[config.mk]
export PLATFORM = asap7
export DESIGN_NAME = axi_read_arbiter_flat
export DESIGN_NICKNAME = d
export VERILOG_FILES = /design/src/rtl/axi_read_arbiter_if.sv /design/src/rtl/axi_read_arbiter.sv /design/src/flat_wrapper.sv
export SDC_FILE = /design/constraint.sdc
export NUM_CORES = 1
export LEC_CHECK = 0
export ABC_AREA = 1
export BUFFER_PORTS_ARGS = -buffer_cell BUFx2_ASAP7_75t_R
export CAP_MARGIN = 20
export CORE_UTILIZATION = 49
export CORNER = WC
export CTS_BUF_LIST = BUFx4_ASAP7_75t_R
export DETAILED_ROUTE_END_ITERATION = 8
export PLACE_DENSITY = 0.9
export SYNTH_ARGS = -nofsm -noshare
export SYNTH_HDL_FRONTEND = slang
export SYNTH_SLANG_ARGS = --single-unit
export TNS_END_PERCENT = 10
[constraint.sdc]
# times in ps, capacitances in fF
create_clock -name clk -period 884 [get_ports clk]
set_input_delay 132.6 -clock clk [delete_from_list [all_inputs] [get_ports clk]]
set_output_delay 132.6 -clock clk [all_outputs]
set_load 0.5 [all_outputs]
[src/rtl/axi_read_arbiter_if.sv]
// Bus bundle for axi_read_arbiter: per-requester AR/R signals (s_*) and the shared
// downstream AXI4 read port (m_*).
interface axi_read_arbiter_if #(
    parameter int NUM_PORTS = 3,
    parameter int ADDR_W    = 32,
    parameter int DATA_W    = 32
);
    logic [NUM_PORTS-1:0]        s_ar_valid;
    logic [NUM_PORTS-1:0]        s_ar_ready;
    logic [NUM_PORTS*ADDR_W-1:0] s_ar_addr;
    logic [NUM_PORTS*8-1:0]      s_ar_len;
    logic [NUM_PORTS-1:0]        s_r_valid;
    logic [NUM_PORTS-1:0]        s_r_ready;
    logic [DATA_W-1:0]           s_r_data;
    logic                        s_r_last;

    logic                        m_ar_valid;
    logic                        m_ar_ready;
    logic [ADDR_W-1:0]           m_ar_addr;
    logic [7:0]                  m_ar_len;
    logic [1:0]                  m_ar_burst;
    logic                        m_r_valid;
    logic                        m_r_ready;
    logic [DATA_W-1:0]           m_r_data;
    logic                        m_r_last;

    // Arbiter view.
    modport slave (
        input  s_ar_valid, s_ar_addr, s_ar_len, s_r_ready,
        input  m_ar_ready, m_r_valid, m_r_data, m_r_last,
        output s_ar_ready, s_r_valid, s_r_data, s_r_last,
        output m_ar_valid, m_ar_addr, m_ar_len, m_ar_burst, m_r_ready
    );

    // Requesters plus downstream memory.
    modport master (
        output s_ar_valid, s_ar_addr, s_ar_len, s_r_ready,
        output m_ar_ready, m_r_valid, m_r_data, m_r_last,
        input  s_ar_ready, s_r_valid, s_r_data, s_r_last,
        input  m_ar_valid, m_ar_addr, m_ar_len, m_ar_burst, m_r_ready
    );
endinterface

[src/rtl/axi_read_arbiter.sv]
// Shares one AXI4 read port between NUM_PORTS masters: port 0 has bounded fixed priority,
// ports 1..NUM_PORTS-1 are round-robin. One burst outstanding at a time.
module axi_read_arbiter #(
    parameter int NUM_PORTS      = 3,
    parameter int ADDR_W         = 32,
    parameter int DATA_W         = 32,
    parameter int HP_GRANT_LIMIT = 4
) (
    input  logic              clk,
    input  logic              reset,
    axi_read_arbiter_if.slave bus
);
    localparam int GW  = $clog2(NUM_PORTS);
    localparam int HCW = $clog2(HP_GRANT_LIMIT + 1);

    localparam logic [1:0] IDLE = 2'd0;
    localparam logic [1:0] ADDR = 2'd1;
    localparam logic [1:0] DATA = 2'd2;

    localparam logic [HCW-1:0] HP_LIMIT  = HCW'(HP_GRANT_LIMIT);
    localparam logic [GW-1:0]  LAST_PORT = GW'(NUM_PORTS - 1);

    logic [1:0]        r_state;
    logic [GW-1:0]     r_grant;
    logic [GW-1:0]     r_rr_ptr;
    logic [HCW-1:0]    r_hp_count;
    logic              r_ar_valid;
    logic [ADDR_W-1:0] r_ar_addr;
    logic [7:0]        r_ar_len;

    logic              w_lowpend;
    logic              w_any_valid;
    logic              w_hp_win;
    logic              w_low_found;
    logic [GW-1:0]     w_idx;
    logic [GW-1:0]     w_low_win;
    logic [GW-1:0]     w_win;
    logic [ADDR_W-1:0] w_sel_addr;
    logic [7:0]        w_sel_len;
    logic              w_r_done;

    assign w_lowpend   = |bus.s_ar_valid[NUM_PORTS-1:1];
    assign w_any_valid = |bus.s_ar_valid;
    assign w_hp_win    = bus.s_ar_valid[0] & (~w_lowpend | (r_hp_count < HP_LIMIT));

    // Search low ports starting after rr_ptr, wrapping within 1..NUM_PORTS-1.
    always_comb begin
        w_idx       = '0;
        w_low_win   = '0;
        w_low_found = 1'b0;
        for (int k = 1; k < NUM_PORTS; k++) begin
            w_idx = GW'(((int'(r_rr_ptr) - 1 + k) % (NUM_PORTS - 1)) + 1);
            if (!w_low_found && bus.s_ar_valid[w_idx]) begin
                w_low_found = 1'b1;
                w_low_win   = w_idx;
            end
        end
    end

    assign w_win = w_hp_win ? '0 : w_low_win;

    always_comb begin
        w_sel_addr = '0;
        w_sel_len  = '0;
        for (int i = 0; i < NUM_PORTS; i++) begin
            if (w_win == GW'(i)) begin
                w_sel_addr = bus.s_ar_addr[i*ADDR_W +: ADDR_W];
                w_sel_len  = bus.s_ar_len[i*8 +: 8];
            end
        end
    end

    always_comb begin
        bus.s_ar_ready = '0;
        if (r_state == IDLE && w_any_valid) begin
            bus.s_ar_ready[w_win] = 1'b1;
        end
    end

    always_comb begin
        bus.s_r_valid = '0;
        bus.m_r_ready = 1'b0;
        if (r_state == DATA) begin
            bus.s_r_valid[r_grant] = bus.m_r_valid;
            bus.m_r_ready          = bus.s_r_ready[r_grant];
        end
    end

    assign bus.s_r_data   = bus.m_r_data;
    assign bus.s_r_last   = bus.m_r_last;
    assign bus.m_ar_valid = r_ar_valid;
    assign bus.m_ar_addr  = r_ar_addr;
    assign bus.m_ar_len   = r_ar_len;
    assign bus.m_ar_burst = 2'd1;

    assign w_r_done = bus.m_r_valid & bus.m_r_ready & bus.m_r_last;

    always_ff @(posedge clk) begin
        if (reset) begin
            r_state    <= IDLE;
            r_grant    <= '0;
            r_rr_ptr   <= LAST_PORT;
            r_hp_count <= '0;
            r_ar_valid <= 1'b0;
            r_ar_addr  <= '0;
            r_ar_len   <= '0;
        end else begin
            case (r_state)
                IDLE: begin
                    if (w_any_valid) begin
                        r_ar_addr  <= w_sel_addr;
                        r_ar_len   <= w_sel_len;
                        r_ar_valid <= 1'b1;
                        r_grant    <= w_win;
                        r_state    <= ADDR;
                        if (w_win == '0) begin
                            // Only consecutive port-0 wins against a waiting low port count.
                            if (!w_lowpend) begin
                                r_hp_count <= '0;
                            end else if (r_hp_count < HP_LIMIT) begin
                                r_hp_count <= r_hp_count + 1'b1;
                            end
                        end else begin
                            r_hp_count <= '0;
                            r_rr_ptr   <= w_win;
                        end
                    end
                end
                ADDR: begin
                    if (bus.m_ar_ready) begin
                        r_ar_valid <= 1'b0;
                        r_state    <= DATA;
                    end
                end
                DATA: begin
                    if (w_r_done) begin
                        r_state <= IDLE;
                    end
                end
                default: r_state <= IDLE;
            endcase
        end
    end
endmodule

[src/flat_wrapper.sv]
// flat-port wrapper written by rule: the top's interface ports become plain ports
module axi_read_arbiter_flat 
#(
    parameter int NUM_PORTS      = 3,
    parameter int ADDR_W         = 32,
    parameter int DATA_W         = 32,
    parameter int HP_GRANT_LIMIT = 4
)
  (clk, reset, bus_s_ar_valid, bus_s_ar_addr, bus_s_ar_len, bus_s_r_ready, bus_m_ar_ready, bus_m_r_valid, bus_m_r_data, bus_m_r_last, bus_s_ar_ready, bus_s_r_valid, bus_s_r_data, bus_s_r_last, bus_m_ar_valid, bus_m_ar_addr, bus_m_ar_len, bus_m_ar_burst, bus_m_r_ready);
  axi_read_arbiter_if #(.NUM_PORTS(NUM_PORTS), .ADDR_W(ADDR_W), .DATA_W(DATA_W)) bus_i ();
  input  logic clk;
  input  logic reset;
  input wire logic [$bits(bus_i.s_ar_valid)-1:0] bus_s_ar_valid;
  input wire logic [$bits(bus_i.s_ar_addr)-1:0] bus_s_ar_addr;
  input wire logic [$bits(bus_i.s_ar_len)-1:0] bus_s_ar_len;
  input wire logic [$bits(bus_i.s_r_ready)-1:0] bus_s_r_ready;
  input wire logic [$bits(bus_i.m_ar_ready)-1:0] bus_m_ar_ready;
  input wire logic [$bits(bus_i.m_r_valid)-1:0] bus_m_r_valid;
  input wire logic [$bits(bus_i.m_r_data)-1:0] bus_m_r_data;
  input wire logic [$bits(bus_i.m_r_last)-1:0] bus_m_r_last;
  output wire logic [$bits(bus_i.s_ar_ready)-1:0] bus_s_ar_ready;
  output wire logic [$bits(bus_i.s_r_valid)-1:0] bus_s_r_valid;
  output wire logic [$bits(bus_i.s_r_data)-1:0] bus_s_r_data;
  output wire logic [$bits(bus_i.s_r_last)-1:0] bus_s_r_last;
  output wire logic [$bits(bus_i.m_ar_valid)-1:0] bus_m_ar_valid;
  output wire logic [$bits(bus_i.m_ar_addr)-1:0] bus_m_ar_addr;
  output wire logic [$bits(bus_i.m_ar_len)-1:0] bus_m_ar_len;
  output wire logic [$bits(bus_i.m_ar_burst)-1:0] bus_m_ar_burst;
  output wire logic [$bits(bus_i.m_r_ready)-1:0] bus_m_r_ready;
  assign bus_i.s_ar_valid = bus_s_ar_valid;
  assign bus_i.s_ar_addr = bus_s_ar_addr;
  assign bus_i.s_ar_len = bus_s_ar_len;
  assign bus_i.s_r_ready = bus_s_r_ready;
  assign bus_i.m_ar_ready = bus_m_ar_ready;
  assign bus_i.m_r_valid = bus_m_r_valid;
  assign bus_i.m_r_data = bus_m_r_data;
  assign bus_i.m_r_last = bus_m_r_last;
  assign bus_s_ar_ready = bus_i.s_ar_ready;
  assign bus_s_r_valid = bus_i.s_r_valid;
  assign bus_s_r_data = bus_i.s_r_data;
  assign bus_s_r_last = bus_i.s_r_last;
  assign bus_m_ar_valid = bus_i.m_ar_valid;
  assign bus_m_ar_addr = bus_i.m_ar_addr;
  assign bus_m_ar_len = bus_i.m_ar_len;
  assign bus_m_ar_burst = bus_i.m_ar_burst;
  assign bus_m_r_ready = bus_i.m_r_ready;
  axi_read_arbiter #(.NUM_PORTS(NUM_PORTS), .ADDR_W(ADDR_W), .DATA_W(DATA_W), .HP_GRANT_LIMIT(HP_GRANT_LIMIT)) u_core (.clk(clk), .reset(reset), .bus(bus_i));
endmodule
== After elaboration in Yosys (flattened, before gate mapping) ==
Cells that the tools add are included.

* Memory bits (writable): 0
* Memories: 0
* Output and inout port bits: 83
* Memory bits (read-only): 0
* Latch bits: 0
* Input port bits: 163
* Logic and storage cells: 85
* Register bits: 50

* Bitwise operators: 9
* Muxes and demuxes: 33
* Add/sub/neg operators: 6
* Shift operators: 0
* Reductions and logical operators: 15
* Divide/modulo/power cells: 0
* Multiply operators: 0
* Equality and inequality tests: 8
* Magnitude comparators: 7

{| class="wikitable"
|+ Operators with widths
! operator !! number
|-
| 32-bit two-way mux || 3
|-
| 32-bit by 2-bit adder with 32-bit output (second input constant) || 1
|-
| 32-bit by 3-bit adder with 32-bit output (second input constant) || 1
|-
| 8-bit two-way mux || 3
|-
| 3-bit two-way mux || 5
|-
| 2-bit by 3-bit less-than comparator with 1-bit output (second input constant) || 4
|-
| 2-bit two-way mux || 6
|-
| 3-bit AND reduction || 4
|-
| 1-bit two-way mux || 9
|-
| 1-bit binary-select mux with 2-bit select || 3
|-
| 2-bit one-hot mux with 3 select lines || 1
|-
| 1-bit AND || 5
|-
| 2-bit adder (second input constant) || 2
|-
| 1-bit demux with 2-bit select || 2
|-
| 2-bit by 1-bit equality test with 1-bit output (second input constant) || 2
|-
| 2-bit equality test (second input constant) || 2
|-
| 2-bit by 1-bit >= comparator with 1-bit output (second input constant) || 2
|-
| 1-bit logical AND || 4
|-
| 2-bit zero test || 2
|-
| 2-bit by 1-bit != test with 1-bit output (second input constant) || 2
|-
| 3-bit by 1-bit adder with 3-bit output (second input constant) || 1
|-
| 3-bit AND || 1
|-
| 3-bit less-than comparator (second input constant) || 1
|-
| 3-bit != test (second input constant) || 1
|-
| other kinds (10) || 11
|}

== Logic depth before layout (Yosys ltp) ==
Gate-level depths: netlist of the first run.

* Word-level depth: 16
* Mapped depth: 7
* Gate-level depth less buffers: 6

== Worst setup path after synthesis of the first run ==
OpenSTA, ideal clock, no wires.

* Path kind: input to output
* From: in bus_s_ar_valid[0]
* To: out bus_s_ar_ready[1]
* Setup slack: 420.5 ps
* Cell stages on the path: 7
* Path buffers: 2
* Required time: 751.4 ps
* Data arrival time: 330.9 ps
* Cell sequence: BUFx6f -> INVx2 -> AO21x1 -> INVx2 -> BUFx2 -> NAND2x1 -> INVx1

* Longest elaborated chain between the ends: 12
* Elaborated cells on any way between the ends: 19
* Classes of those cells: order compare: 2; mux: 11; bitwise: 1; reduce/logical: 5

{| class="wikitable"
|+ Ends and longest elaborated chain
! element !! RTL line !! text
|-
| start: declaration || flat_wrapper.sv:13 || <nowiki>input wire logic [$bits(bus_i.s_ar_valid)-1:0] bus_s_ar_valid;</nowiki>
|-
| 1-bit binary-select mux with 2-bit select || axi_read_arbiter.sv:53 || <nowiki>if (!w_low_found && bus.s_ar_valid[w_idx]) begin</nowiki>
|-
| 1-bit two-way mux (not written as such) || axi_read_arbiter.sv:53 ||
|-
| 1-bit two-way mux || axi_read_arbiter.sv:53 ||
|-
| 1-bit zero test || axi_read_arbiter.sv:53 ||
|-
| 1-bit logical AND || axi_read_arbiter.sv:53 ||
|-
| 2-bit two-way mux || axi_read_arbiter.sv:53 ||
|-
| 2-bit two-way mux || axi_read_arbiter.sv:60 || <nowiki>assign w_win = w_hp_win ? '0 : w_low_win;</nowiki>
|-
| 2-bit by 3-bit less-than comparator with 1-bit output (not written as such) / 2-bit by 1-bit >= comparator with 1-bit output (equally long branches) || axi_read_arbiter.sv:76 || <nowiki>bus.s_ar_ready[w_win] = 1'b1;</nowiki>
|-
| 1-bit logical AND (not written as such) || axi_read_arbiter.sv:76 ||
|-
| 1-bit two-way mux (not written as such) || axi_read_arbiter.sv:76 ||
|-
| 1-bit demux with 2-bit select || axi_read_arbiter.sv:76 ||
|-
| 3-bit two-way mux * || axi_read_arbiter.sv:75 || <nowiki>if (r_state == IDLE && w_any_valid) begin</nowiki>
|-
| end: declaration || flat_wrapper.sv:21 || <nowiki>output wire logic [$bits(bus_i.s_ar_ready)-1:0] bus_s_ar_ready;</nowiki>
|}

Every way passes the cells marked *; elsewhere a longest branch is shown, timed or not. The select of a mux whose other input is x is not followed.

== Worst setup path after layout of the first run ==
* From: reg u_core.r_rr_ptr[0]
* To: out bus_s_ar_ready[2]

* Longest elaborated chain between the ends: 16
* Elaborated cells on any way between the ends: 23
* Classes of those cells: add/sub: 5; order compare: 2; mux: 11; bitwise: 2; reduce/logical: 3

{| class="wikitable"
|+ Ends and longest elaborated chain
! element !! RTL line !! text
|-
| start: declaration || axi_read_arbiter.sv:25 || <nowiki>logic [GW-1:0] r_rr_ptr;</nowiki>
|-
| start signal: assignment || axi_read_arbiter.sv:125 || <nowiki>r_rr_ptr <= w_win;</nowiki>
|-
| 2-bit by 1-bit subtractor with 3-bit output * || axi_read_arbiter.sv:52 || <nowiki>w_idx = GW'(((int'(r_rr_ptr) - 1 + k) % (NUM_PORTS - 1)) + 1);</nowiki>
|-
| 32-bit by 2-bit adder with 32-bit output || axi_read_arbiter.sv:52 ||
|-
| 1-bit AND (no source line) || n/a ||
|-
| 2-bit adder || axi_read_arbiter.sv:52 ||
|-
| 1-bit binary-select mux with 2-bit select || axi_read_arbiter.sv:53 ||
|-
| 1-bit two-way mux (not written as such) || axi_read_arbiter.sv:53 ||
|-
| 1-bit two-way mux || axi_read_arbiter.sv:53 ||
|-
| 1-bit zero test || axi_read_arbiter.sv:53 ||
|-
| 1-bit logical AND || axi_read_arbiter.sv:53 ||
|-
| 2-bit two-way mux * || axi_read_arbiter.sv:53 ||
|-
| 2-bit two-way mux * || axi_read_arbiter.sv:60 ||
|-
| 2-bit by 3-bit less-than comparator with 1-bit output (not written as such) / 2-bit by 1-bit >= comparator with 1-bit output (equally long branches) || axi_read_arbiter.sv:76 ||
|-
| 1-bit logical AND (not written as such) || axi_read_arbiter.sv:76 ||
|-
| 1-bit two-way mux (not written as such) || axi_read_arbiter.sv:76 ||
|-
| 1-bit demux with 2-bit select * || axi_read_arbiter.sv:76 ||
|-
| 3-bit two-way mux * || axi_read_arbiter.sv:75 ||
|}

Marks and branches as above.

==> metrics.md, run 1 <==
| Metric | Value |
|---|---|
| Synthesized instance count | `597` |
| R2R setup slack | `390 ps` |
| Max Cap Viol | `0` |
| Post-synthesis cell area | `around 62 sq um` |
| Pre-CTS setup slack | `317 ps` |
| Worst clock skew | `~6.5 ps` |
| Die Height | `13.3 um` |
| Yosys cell types | `22` |
| Clk sinks | `49` |
| Input/output buffers | `179` |
| Critical-path maximum fanout | `19` |
| Buf+Inv Stages, Crit Path | `3` |
| Min Clock Period, post-route | `573 ps` |
| PostCTS Resize Cnt | `0` |
| First-pass GRT wire length | `2310 um` |
| Postcts setup bufs | `0` |
| Pwr Density | `2190 nW/um^2` |
| VDD IR max | `0.00126 V` |
| Worst setup path category | `register to output port` |
| Reg2Reg Depth | `6` |
| Hold Fails Final Rpt | `0` |
| Crit path cell chain | `OAI21x1, BUFx2, NAND2x2, OR2x2, INVx1, BUFx2` |
| WL/cell | `1.77 um` |
| Vias in the first global route | `4923` |
| RSZ-0062 raised after global routing | `no` |
| Drc violations | `0` |
| Detailed placement HPWL | `1070 um` |
| CP top delay family | `buffers and inverters` |
| Worst min-delay path class | `primary input to register` |
| Register area share after synthesis | `23.0%` |
| RePlAce Congestion | `0.549` |
| Worst Hold Depth | `3` |
| Synth warn | `1` |
| Via count | `5051` |
| Cell with the most instances on the worst path | `BUFx2` |
| Post-Layout Inst Area | `72.8 sq um` |
| Clk buf depth | `2` |
| Max Transition Viols Final | `0` |
| Detail Route Antenna Nets | `0` |
| DIE AREA | `~180 sq um` |
| Leakage | `766 nW` |
| Vias per inst | `about 6.3` |
| CTS Buf Count | `5` |
| CP max stage delay | `101 ps` |
| CTS Root Cell | `BUFx4` |
| Post-route clock period utilization | `64.8%` |
| Syn avg cell area | `0.104 sq um` |
| Cell Area, Placed | `~72 sq um` |
| Initial Utilization | `50.0%` |
| Relative slew slack | `20.3%` |
| Final setup violation count | `0` |
| RR Endpoint | `u_core.bus.m_ar_len[6]` |
| Share of cells above drive strength 1 | `35.8%` |
| Skew-Pair Late Insertion Delay | `about 86 ps` |
| Row count | `41` |
| Number of DRC markers in iteration 0 | `62` |
| Antenna diode count | `0` |
| Clock-pin slew on the worst setup and hold paths | `46 ps` |
| Hold endpoint | `u_core.r_state[1]` |
| Core Area | `124 sq um` |
| Pin count of the biggest net entering global routing | `81` |
| Crit start category | `register` |
| Beginning of the worst register-to-register path | `u_core.r_rr_ptr[0]` |
| Setup TNS | `0 ps` |
| Final WS setup | `311 ps` |
| Worst-margin pin slew | `255 ps` |
| Area growth syn-to-layout | `17.1%` |
| Synthesized flop and latch total | `slightly below 50` |
| Status | `finished clean` |
| Die W | `13.3 um` |
| Final hold slack | `between 80 and 90 ps` |
| GRT Total Usage | `9.83%` |
| Ports | `246` |
| CTS Hold Bufs | `0` |
| Overflow after GRT | `0` |
| Wirelength, routed | `approximately 1400 um` |
| Fin nets | `878` |
| CP Capture Type | `output port` |
| Critical path depth | `6` |
| Syn nets | `760` |
| Critical Path AT | `440 ps` |
| F_max | `1750 MHz` |
| Min-Delay Startpoint | `bus_m_ar_ready` |
| Drt first pass iters | `3` |
| CP max stage cell | `BUFx2` |
| CTS tree | `built` |
| Required time worst endpoint | `751 ps` |
| H-Tree Depth | `2` |
sequential cells by signal (all words and copies together), names as in the netlist:
| register | cells |
|---|---|
| u_core.r_hp_count | 3 |
| u_core.r_rr_ptr | 1 |
| u_core.r_grant | 2 |
| u_core.r_state | 2 |
| u_core.bus.m_ar_valid | 1 |
| u_core.bus.m_ar_len | 8 |
| u_core.bus.m_ar_addr | 32 |
report_power, final:
group          switching [mW]  total, mW  internal [mW]
Sequential            0.00376     0.0650         0.0611
Clock                  0.0181     0.0277        0.00952
Combinational          0.0333     0.0668         0.0329
Total                  0.0552      0.160          0.104
final cells by class:
| class | instances | area, sq um |
|---|---|---|
| sequential | 49 | 14.3 |
| inverter | 179 | 7.90 |
| tie | 2 | 0.0875 |
| clock inverter | 3 | 0.262 |
| fill | 661 | 51.5 |
| multi-input combinational | 289 | 33.5 |
| clock buffer | 5 | 0.510 |
| timing repair buffer | 189 | 13.9 |
| tap | 82 | 2.39 |
cell usage in the layout (no fill, tap or decap):
cell type  instances
INVx4              1
NOR2x1             4
AO21x1            44
INVx2              3
AOI211x1          40
AND2x2             7
DFFHQNx1          49
OAI21x1           44
TIEHIx1            1
TIELOx1            1
OA21x2            43
AO21x2             1
BUFx2            185
AOI21x1           86
BUFx4              5
BUFx6f             1
INVx3              2
NOR2x2             1
BUFx3              3
INVx1            175
AND3x1             2
INVx5              1
NAND2x2            2
NAND3x1            1
NAND2x1           10
OR2x2              1
AND4x1             3
layer usage:
metal | GRT usage (%) | wire length, um
M2 | 22.0 | 528
M3 | 17.4 | 600
M4 | 5.17 | 188
M5 | 3.85 | 92
M6 | 0.212 | 2
M7 | 0 | 0
logic make-up (layout without fill, tap and decap cells):
kind of cell	Yosys count	in the layout	synth area share, %
simple gates	31	31	4.83
flops	49	49	23.0
compound gates	258	258	49.0
buf+inv	257	376	23.1
other cells	2	2	0.141
worst register-to-register path: stages (launching register included):
cell and delay (ps):
DFFHQNx1 95, OAI21x1 41, BUFx2 101, NAND2x2 31
BUFx6f 80, OA21x2 106, AOI21x1 19
cells in the mapped netlist:
| cell type | n | area (sq um) |
|---|---|---|
| BUFx6f | 10 | 1.46 |
| AOI21x1 | 86 | 10.0 |
| NOR2x1 | 4 | 0.350 |
| INVx2 | 4 | 0.233 |
| NAND3x1 | 1 | 0.160 |
| INVx1 | 175 | 7.65 |
| AND3x1 | 2 | 0.175 |
| NAND2x2 | 2 | 0.292 |
| AND4x1 | 3 | 0.306 |
| AO21x1 | 45 | 3.94 |
| DFFHQNx1 | 49 | 14.3 |
| BUFx2 | 64 | 4.67 |
| AND2x2 | 7 | 0.612 |
| BUFx3 | 4 | 0.350 |
| OAI21x1 | 44 | 5.13 |
| OR2x2 | 1 | 0.0875 |
| TIEHIx1 | 1 | 0.0437 |
| OA21x2 | 43 | 4.39 |
| NOR2x2 | 1 | 0.146 |
| AOI211x1 | 40 | 7.00 |
| NAND2x1 | 10 | 0.875 |
| TIELOx1 | 1 | 0.0437 |
stage by stage:
step | std cells | power, mW | util [%]
5_1_grt | 798 | 0.166 | 58.6
4_1_cts | 798 | 0.161 | 58.6
6_report | 798 | 0.160 | 58.6
3_3_place_gp | 790 | 0.134 | 58.0
2_1_floorplan | 597 | 0.118 | -
3_5_place_dp | 790 | 0.134 | 58.0
how the worst max path moves through the flow:
stage                  startpoint           endpoint  slack [ps]
2_1_floorplan   bus_s_ar_valid[0]  bus_s_ar_ready[1]         421
3_3_place_gp    bus_s_ar_valid[0]  u_core.r_state[0]         319
3_5_place_dp    bus_s_ar_valid[0]  u_core.r_state[0]         317
4_1_cts        u_core.r_rr_ptr[0]  bus_s_ar_ready[2]         308
5_1_grt        u_core.r_rr_ptr[0]  bus_s_ar_ready[2]         297
6_report       u_core.r_rr_ptr[0]  bus_s_ar_ready[2]         311
Note: power is estimated with default switching activity, not from simulation.
==> run 2, diff against run 1 <==
--- a/config.mk
+++ b/config.mk
@@ -5,10 +5,10 @@
 export SDC_FILE = /design/constraint.sdc
 export NUM_CORES = 1
 export LEC_CHECK = 0
-export ABC_AREA = 1
+export ABC_AREA = 0
 export BUFFER_PORTS_ARGS = -buffer_cell BUFx2_ASAP7_75t_R
 export CAP_MARGIN = 20
-export CORE_UTILIZATION = 49
+export CORE_UTILIZATION = 43
 export CORNER = WC
 export CTS_BUF_LIST = BUFx4_ASAP7_75t_R
 export DETAILED_ROUTE_END_ITERATION = 8
==> constraint.sdc (replaced) <==
# times in ps, capacitances in fF
create_clock -name clk -period 590 [get_ports clk]
set_input_delay 88.5 -clock clk [delete_from_list [all_inputs] [get_ports clk]]
set_output_delay 88.5 -clock clk [all_outputs]
set_load 0.5 [all_outputs]
==> run 2 against run 1 <==
  * Non-clock buffer count fell by 6
  * Global-route usage decreased by 0.73 points
  * Worst setup slack worse by 270 ps
  * Clock skew shrank 0.47 ps
  * Critical endpoint is now bus_s_ar_ready[1]
  * Highest routed layer unchanged
==> metrics.md, run 2 <==
| Metric | Value |
|---|---|
| Synthesized flop and latch total | `49 (unchanged)` |
| Syn avg cell area | `0.121 sq um (+17%)` |
| Vias in the first global route | `3584 (-27%)` |
| Post-Layout Inst Area | `51.7 sq um (-29%)` |
| Buf+Inv Stages, Crit Path | `2 (-1)` |
| Share of cells above drive strength 1 | `62.9% (+27 points)` |
| Synthesized instance count | `331 (-45%)` |
| Drc violations | `0 (unchanged)` |
| Final WS setup | `42.1 ps (-269 ps)` |
| DIE AREA | `136 sq um (-23%)` |
| PostCTS Resize Cnt | `0 (unchanged)` |
| Async set-reset flop share out of synthesis | `0% (unchanged)` |
| Yosys cell types | `25 (+14%)` |
| Cell Area, Placed | `51.0 sq um (-29%)` |
| Overflow after GRT | `0 (unchanged)` |
| Via count | `3606 (-29%)` |
| Number of DRC markers in iteration 0 | `45 (-27%)` |
| CP Capture Type | `output port` |
| Crit start category | `register` |
| F_max | `1830 MHz` |
| Die W | `11.7 um (-12%)` |
| Commonest non-fill, non-tap cells in the layout | `183 x BUFx2, 53 x INVx1, 49 x DFFHQNx1, 47 x AND2x2, 45 x AO21x1` |
| Detailed placement HPWL | `842 um (-22%)` |
| Internal power | `0.140 mW (+36%)` |
| Row count | `35 (-15%)` |
| Critical-path maximum fanout | `41 (+22)` |
| Ports | `246 (unchanged)` |
| Postcts setup bufs | `0 (unchanged)` |
| GRT Total Usage | `9.10% (-0.73 points)` |
| Reg2Reg Depth | `5 (-1)` |
| First-pass GRT wire length | `1610 um (-30%)` |
| Hold endpoint | `u_core.r_hp_count[1]` |
| Crit path cell chain | `NAND2x2, OA211x2, NAND2x1, INVx1, BUFx2` |
| Area occupied by registers | `14.3 sq um (unchanged)` |
| Die Height | `11.7 um (-12%)` |
| Beginning of the worst register-to-register path | `u_core.r_hp_count[2]` |
| Max reg flops | `32 (unchanged)` |
| CP top delay family | `compound AO/OA/AOI/OAI gates` |
| Post-synth top cells | `53 x INVx1, 49 x DFFHQNx1, 48 x BUFx2, 47 x AND2x2, 45 x AO21x1` |
| Post-synthesis cell area | `40.2 sq um (-35%)` |
| RePlAce Congestion | `0.567 (+3.3%)` |
| Top-count cell post-synth | `INVx1` |
| Max Transition Viols Final | `0 (unchanged)` |
| Clock-pin slew on the worst setup and hold paths | `43 ps (-4 ps)` |
| Area growth syn-to-layout | `28.6%` |
| Vias per inst | `6.75 (+6.7%)` |
| Filler cell count | `482 (-27%)` |
| Antenna diode count | `0 (unchanged)` |
| Top_reg_cell synth | `DFFHQNx1` |
| Relative slew slack | `25.2% (+4.9 points)` |
| Post-route clock period utilization | `92.9%` |
| Final setup violation count | `0 (unchanged)` |
| Post-layout util | `56.9% (-1.7 points)` |
| Syn nets | `494 (-35%)` |
| CP max stage delay | `124 ps (+23 ps)` |
| Pwr Density | `3730 nW/um^2 (+70%)` |
| CTS Hold Bufs | `0 (unchanged)` |
| Leakage | `649 nW (-15%)` |
| Clk buf depth | `2 (unchanged)` |
| Pin count of the biggest net entering global routing | `42 (-48%)` |
| Min Clock Period, post-route | `approximately 550 ps` |
| Area share of the leading cell type in the synthesized netlist | `35.5% (+13 points)` |
| Drt first pass iters | `4 (+1)` |
| WL M4 | `148 um (-21%)` |
| Min-Delay Startpoint | `reset` |
| Input/output buffers | `179 (unchanged)` |
| Worst min-delay path class | `primary input to register` |
| Hold Fails Final Rpt | `0 (unchanged)` |
| Placed instance count | `526 (-33%)` |
| R2R setup slack | `148 ps (-242 ps)` |
| CP max stage cell | `OA211x2` |
| Worst Hold Depth | `2 (-1)` |
| Core Area | `90.8 sq um (-27%)` |
| M3 wire len | `433 um (-28%)` |
| RR Endpoint | `u_core.bus.m_ar_addr[23]` |
| VDD IR max | `0.00129 V (+1.8%)` |
| Status | `finished clean` |
| Wirelength, routed | `1040 um (-26%)` |
| Skew-Pair Late Insertion Delay | `84 ps (-2 ps)` |
| RSZ-0062 raised after global routing | `no` |
| Worst clock skew | `6.06 ps (-0.467 ps)` |
| Worst-margin pin slew | `239 ps (-15.6 ps)` |
| H-Tree Depth | `2 (unchanged)` |
| Detail Route Antenna Nets | `0 (unchanged)` |
| Clock power share | `20.7% (+3.3 points)` |
| Sw Share | `26.8% (-7.8 points)` |
| Multi-input gate area in the final layout | `18.9 sq um (-44%)` |
| CTS Root Cell | `BUFx4` |
| Fin nets | `626 (-29%)` |
| Worst setup path category | `register to output port` |
| Share of power burned in registers | `48.4% (+7.6 points)` |
| Top cells by area, synth | `DFFHQNx1 36%, AO222x2 17%, AND2x2 10%` |
| Combinational share of power | `30.9% (-11 points)` |
| WL M2 | `350 um (-34%)` |
| NetSw | `0.0517 mW (-6.4%)` |
| Total power | `0.193 mW (+21%)` |
| Register area share after synthesis | `35.5% (+13 points)` |
| Critical Path AT | `459 ps (+19 ps)` |
| Required time worst endpoint | `501 ps (-250 ps)` |
| Non-Filler Instances | `534 (-33%)` |
| Initial Utilization | `44.3% (-5.8 points)` |
| Most common cell after layout, fill and taps aside | `BUFx2` |
| Max Cap Viol | `0 (unchanged)` |
| Pre-CTS setup slack | `114 ps (-204 ps)` |
| Cell taking the most area after synthesis | `DFFHQNx1` |
| Synth warn | `1 (unchanged)` |
| WL/cell | `1.94 um (+9.9%)` |
| CTS tree | `built` |
| Clk sinks | `49 (unchanged)` |
| Final hold slack | `38.7 ps (-44.7 ps)` |
| CTS Buf Count | `5 (unchanged)` |
| Setup TNS | `0 ps (unchanged)` |
## run 2: changes by cell type in the layout (fill, tap and decap cells not counted), moves of 7 or more
cell      before  now
AND2x2         7   47
AO222x2        0   40
AOI211x1      40    0
AOI21x1       86    3
INVx1        175   53
NAND2x1       10    3
OA21x2        43    6
OAI21x1       44    0
## run 2: routing by layer
layer	vias to the layer above	part of all wire, %	global-route usage [%]
M7	-	0	0
M6	0	0.39	0.516
M5	14	9.8	4.96
M4	162	14	3.87
M3	355	42	16.9
M2	1696	34	18.8
M1	1379	-	-
## run 2: power groups by stage
stage                     combinational (mW)  clock, mW  sequential (mW)
final                                 0.0596     0.0399           0.0932
after global routing                  0.0629     0.0419           0.0937
after floorplan                       0.0410          0           0.0961
after global placement                0.0587          0           0.0965
after CTS                             0.0600     0.0404           0.0933
after detailed placement              0.0597          0           0.0965
## run 2: worst max-delay path by stage
stage / start / to / slack [ps] / cells past startpoint
6_report: u_core.r_hp_count[2] / bus_s_ar_ready[1] / 42 / 5
5_1_grt: u_core.r_hp_count[2] / bus_s_ar_ready[1] / 24 / 5
4_1_cts: u_core.r_hp_count[2] / bus_s_ar_ready[1] / 33 / 5
3_5_place_dp: bus_s_ar_valid[0] / bus_s_ar_ready[1] / 114 / 6
3_3_place_gp: bus_s_ar_valid[0] / bus_s_ar_ready[1] / 123 / 6
2_1_floorplan: u_core.r_hp_count[2] / u_core.bus.m_ar_addr[10] / 235 / 6
## run 2: cell type report
cell class / instances / area share, %
Tap cell: 70 / 3.95
Clock buffer: 6 / 1.18
Inverter: 53 / 4.48
Multi-Input combinational cell: 169 / 36.5
Timing Repair Buffer: 183 / 25.8
Sequential cell: 49 / 27.6
Clock inverter: 2 / 0.254
Tie cell: 2 / 0.169
## run 2: logic make-up (layout without fill, tap and decap cells)
family	Yosys count	in the layout	synth area share [%]
DFF	49	49	35.5
AOI/OAI and AO/OA	98	98	30.9
and+or+nand+nor	71	71	16.1
buffers and inverters	111	244	17.3
other	2	2	0.218
==> run 3, diff against run 2 <==
--- a/config.mk
+++ b/config.mk
@@ -6,13 +6,14 @@
 export NUM_CORES = 1
 export LEC_CHECK = 0
 export ABC_AREA = 0
-export BUFFER_PORTS_ARGS = -buffer_cell BUFx2_ASAP7_75t_R
 export CAP_MARGIN = 20
-export CORE_UTILIZATION = 43
+export CORE_ASPECT_RATIO = 0.9
+export CORE_UTILIZATION = 49
 export CORNER = WC
 export CTS_BUF_LIST = BUFx4_ASAP7_75t_R
 export DETAILED_ROUTE_END_ITERATION = 8
-export PLACE_DENSITY = 0.9
+export DONT_BUFFER_PORTS = 1
+export PLACE_DENSITY = 0.72
 export SYNTH_ARGS = -nofsm -noshare
 export SYNTH_HDL_FRONTEND = slang
 export SYNTH_SLANG_ARGS = --single-unit
==> run 3 against run 2 <==
  * Clock skew down 0.42 ps
  * Sequential share of layout area grew 9.5 points
  * First-iteration DRC count up 64%
  * Count of clock-buffer cells in the layout stayed put
  * Register-to-register slack improved by 4 ps
  * Combinational power is 34% lower
  * Via count fell by 22%
  * Die area decreased by 10%
  * Sequential cell count stayed put
  * Clock power down 2%
  * Largest cell class unchanged
==> metrics.md, run 3 (synthesis results as in run 2) <==
| Metric | Value |
|---|---|
| Status | `finished clean` |
| Clk buf depth | `2 (unchanged)` |
| Sw Share | `26.6% (-0.23 points)` |
| Final setup violation count | `0 (unchanged)` |
| H-Tree Depth | `2 (unchanged)` |
| Detail Route Antenna Nets | `0 (unchanged)` |
| Hold Fails Final Rpt | `0 (unchanged)` |
| M3 wire len | `320 um (-26%)` |
| Final WS setup | `73.9 ps (+31.8 ps)` |
| Area growth syn-to-layout | `-4.28%` |
| CTS Root Cell | `BUFx4` |
| Die Height | `10.6 um (-9.2%)` |
| WL/cell | `2.58 um (+33%)` |
| Worst min-delay path class | `primary input to register` |
| Antenna diode count | `0 (unchanged)` |
| Filler cell count | `395 (-18%)` |
| Number of DRC markers in iteration 0 | `74 (+64%)` |
| Via count | `2799 (-22%)` |
| Most common cell after layout, fill and taps aside | `INVx1` |
| CP Capture Type | `output port` |
| Max Transition Viols Final | `0 (unchanged)` |
| Post-route clock period utilization | `87.5% (-5.4 points)` |
| Clock-pin slew on the worst setup and hold paths | `42 ps (about the same)` |
| Required time worst endpoint | `501 ps (about the same)` |
| Leakage | `447 nW (-31%)` |
| Post-layout util | `48.4% (-8.5 points)` |
| Vias per inst | `8.04 (+19%)` |
| Max Cap Viol | `0 (unchanged)` |
| Initial Utilization | `50.6% (+6.3 points)` |
| Multi-input gate area in the final layout | `18.9 sq um (unchanged)` |
| Final hold slack | `19.1 ps (-19.6 ps)` |
| GRT Total Usage | `8.62% (-0.48 points)` |
| F_max | `1940 MHz (+6.2%)` |
| Relative slew slack | `26.9% (+1.7 points)` |
| Placed instance count | `339 (-36%)` |
| Critical Path AT | `428 ps (-32 ps)` |
| Pre-CTS setup slack | `162 ps (+48.8 ps)` |
| Commonest non-fill, non-tap cells in the layout | `53 x INVx1, 49 x DFFHQNx1, 47 x AND2x2, 45 x AO21x1, 40 x AO222x2` |
| Internal power | `0.126 mW (-11%)` |
| CTS Buf Count | `5 (unchanged)` |
| NetSw | `0.0456 mW (-12%)` |
| Worst setup path category | `register to output port` |
| Clock power share | `22.9% (+2.2 points)` |
| WL M4 | `164 um (+11%)` |
| Worst clock skew | `5.64 ps (-0.420 ps)` |
| Total power | `0.172 mW (-11%)` |
| Clk sinks | `49 (unchanged)` |
| Area occupied by registers | `14.3 sq um (unchanged)` |
| DIE AREA | `122 sq um (-10%)` |
| RSZ-0062 raised after global routing | `no` |
| Overflow after GRT | `0 (unchanged)` |
| Pwr Density | `4460 nW/um^2 (+20%)` |
| VDD IR max | `0.00109 V (-15%)` |
| CTS tree | `built` |
| Ports | `246 (unchanged)` |
| Postcts setup bufs | `0 (unchanged)` |
| Min Clock Period, post-route | `516 ps (-31.8 ps)` |
| Fin nets | `448 (-28%)` |
| Non-Filler Instances | `348 (-35%)` |
| Vias in the first global route | `2720 (-24%)` |
| Share of cells above drive strength 1 | `39.9% (-23 points)` |
| Cell Area, Placed | `37.7 sq um (-26%)` |
| RePlAce Congestion | `0.546 (-3.7%)` |
| Post-Layout Inst Area | `38.5 sq um (-26%)` |
| Share of power burned in registers | `54.3% (+5.9 points)` |
| Die W | `11.5 um (-1.0%)` |
| Core Area | `79.5 sq um (-12%)` |
| PostCTS Resize Cnt | `0 (unchanged)` |
| Pin count of the biggest net entering global routing | `42 (unchanged)` |
| Critical-path maximum fanout | `41 (unchanged)` |
| Wirelength, routed | `898 um (-13%)` |
| Drc violations | `0 (unchanged)` |
| Worst-margin pin slew | `234 ps (-5.51 ps)` |
| Row count | `31 (-11%)` |
| Combinational share of power | `22.8% (-8.1 points)` |
| Skew-Pair Late Insertion Delay | `83 ps (about the same)` |
| Detailed placement HPWL | `698 um (-17%)` |
| Input/output buffers | `0 (-100%)` |
| Crit start category | `register` |
| Drt first pass iters | `2 (-2)` |
| WL M2 | `289 um (-17%)` |
| Max reg flops | `32 (unchanged)` |
| Setup TNS | `0 ps (unchanged)` |
| First-pass GRT wire length | `1350 um (-16%)` |
-- run 3: path summary, 6_finish.rpt --
| path | depth (start not counted) | to | slack, ps | start |
|---|---|---|---|---|
| hold / removal | 1 | u_core.bus.m_ar_addr[19] | 19 | bus_s_ar_addr[83] |
| hold reg to reg | 2 | u_core.r_hp_count[1] | 108 | u_core.r_hp_count[1] |
| setup / recovery | 4 | bus_s_ar_ready[1] | 74 | u_core.r_hp_count[2] |
| setup reg to reg | 5 | u_core.bus.m_ar_len[7] | 153 | u_core.r_hp_count[2] |
-- run 3: repair_timing --
| action | CTS | global route |
|---|---|---|
| hold endpoints to repair | 6 | 0 |
| hold buffers | 1 | 0 |
| endpoints found under the setup margin | 0 | 0 |
-- run 3: layer usage --
layer	up-vias	track usage (%)	share of wire, %
M1	1023	-	-
M2	1300	17.9	32
M3	315	13.5	36
M4	139	5.90	18
M5	22	5.44	13
M6	0	0.624	0.33
M7	-	0	0
-- run 3: worst max-delay path, cell delays in order, from the launching register on --
cell,delay (ps)
DFFHQNx1,107
NAND2x2,22
OA211x2,123
NAND2x1,69
INVx1,23
-- run 3: final cells by class --
class / count / area share [%]
clock buffers: 6 / 1.59
clock inverters: 2 / 0.341
inverters: 53 / 6.02
multi-input cells: 169 / 49.1
flip-flops and latches: 49 / 37.1
well taps: 62 / 4.70
tie cells: 2 / 0.227
repair buffers: 5 / 0.947
-- run 3: power by group through the flow --
stage | registers, mW | clock network (mW) | logic, mW
after global routing | 0.0937 | 0.0423 | 0.0415
after CTS | 0.0932 | 0.0404 | 0.0394
after floorplan | 0.0961 | 0 | 0.0410
after detailed placement | 0.0964 | 0 | 0.0389
final | 0.0932 | 0.0393 | 0.0391
after global placement | 0.0964 | 0 | 0.0388
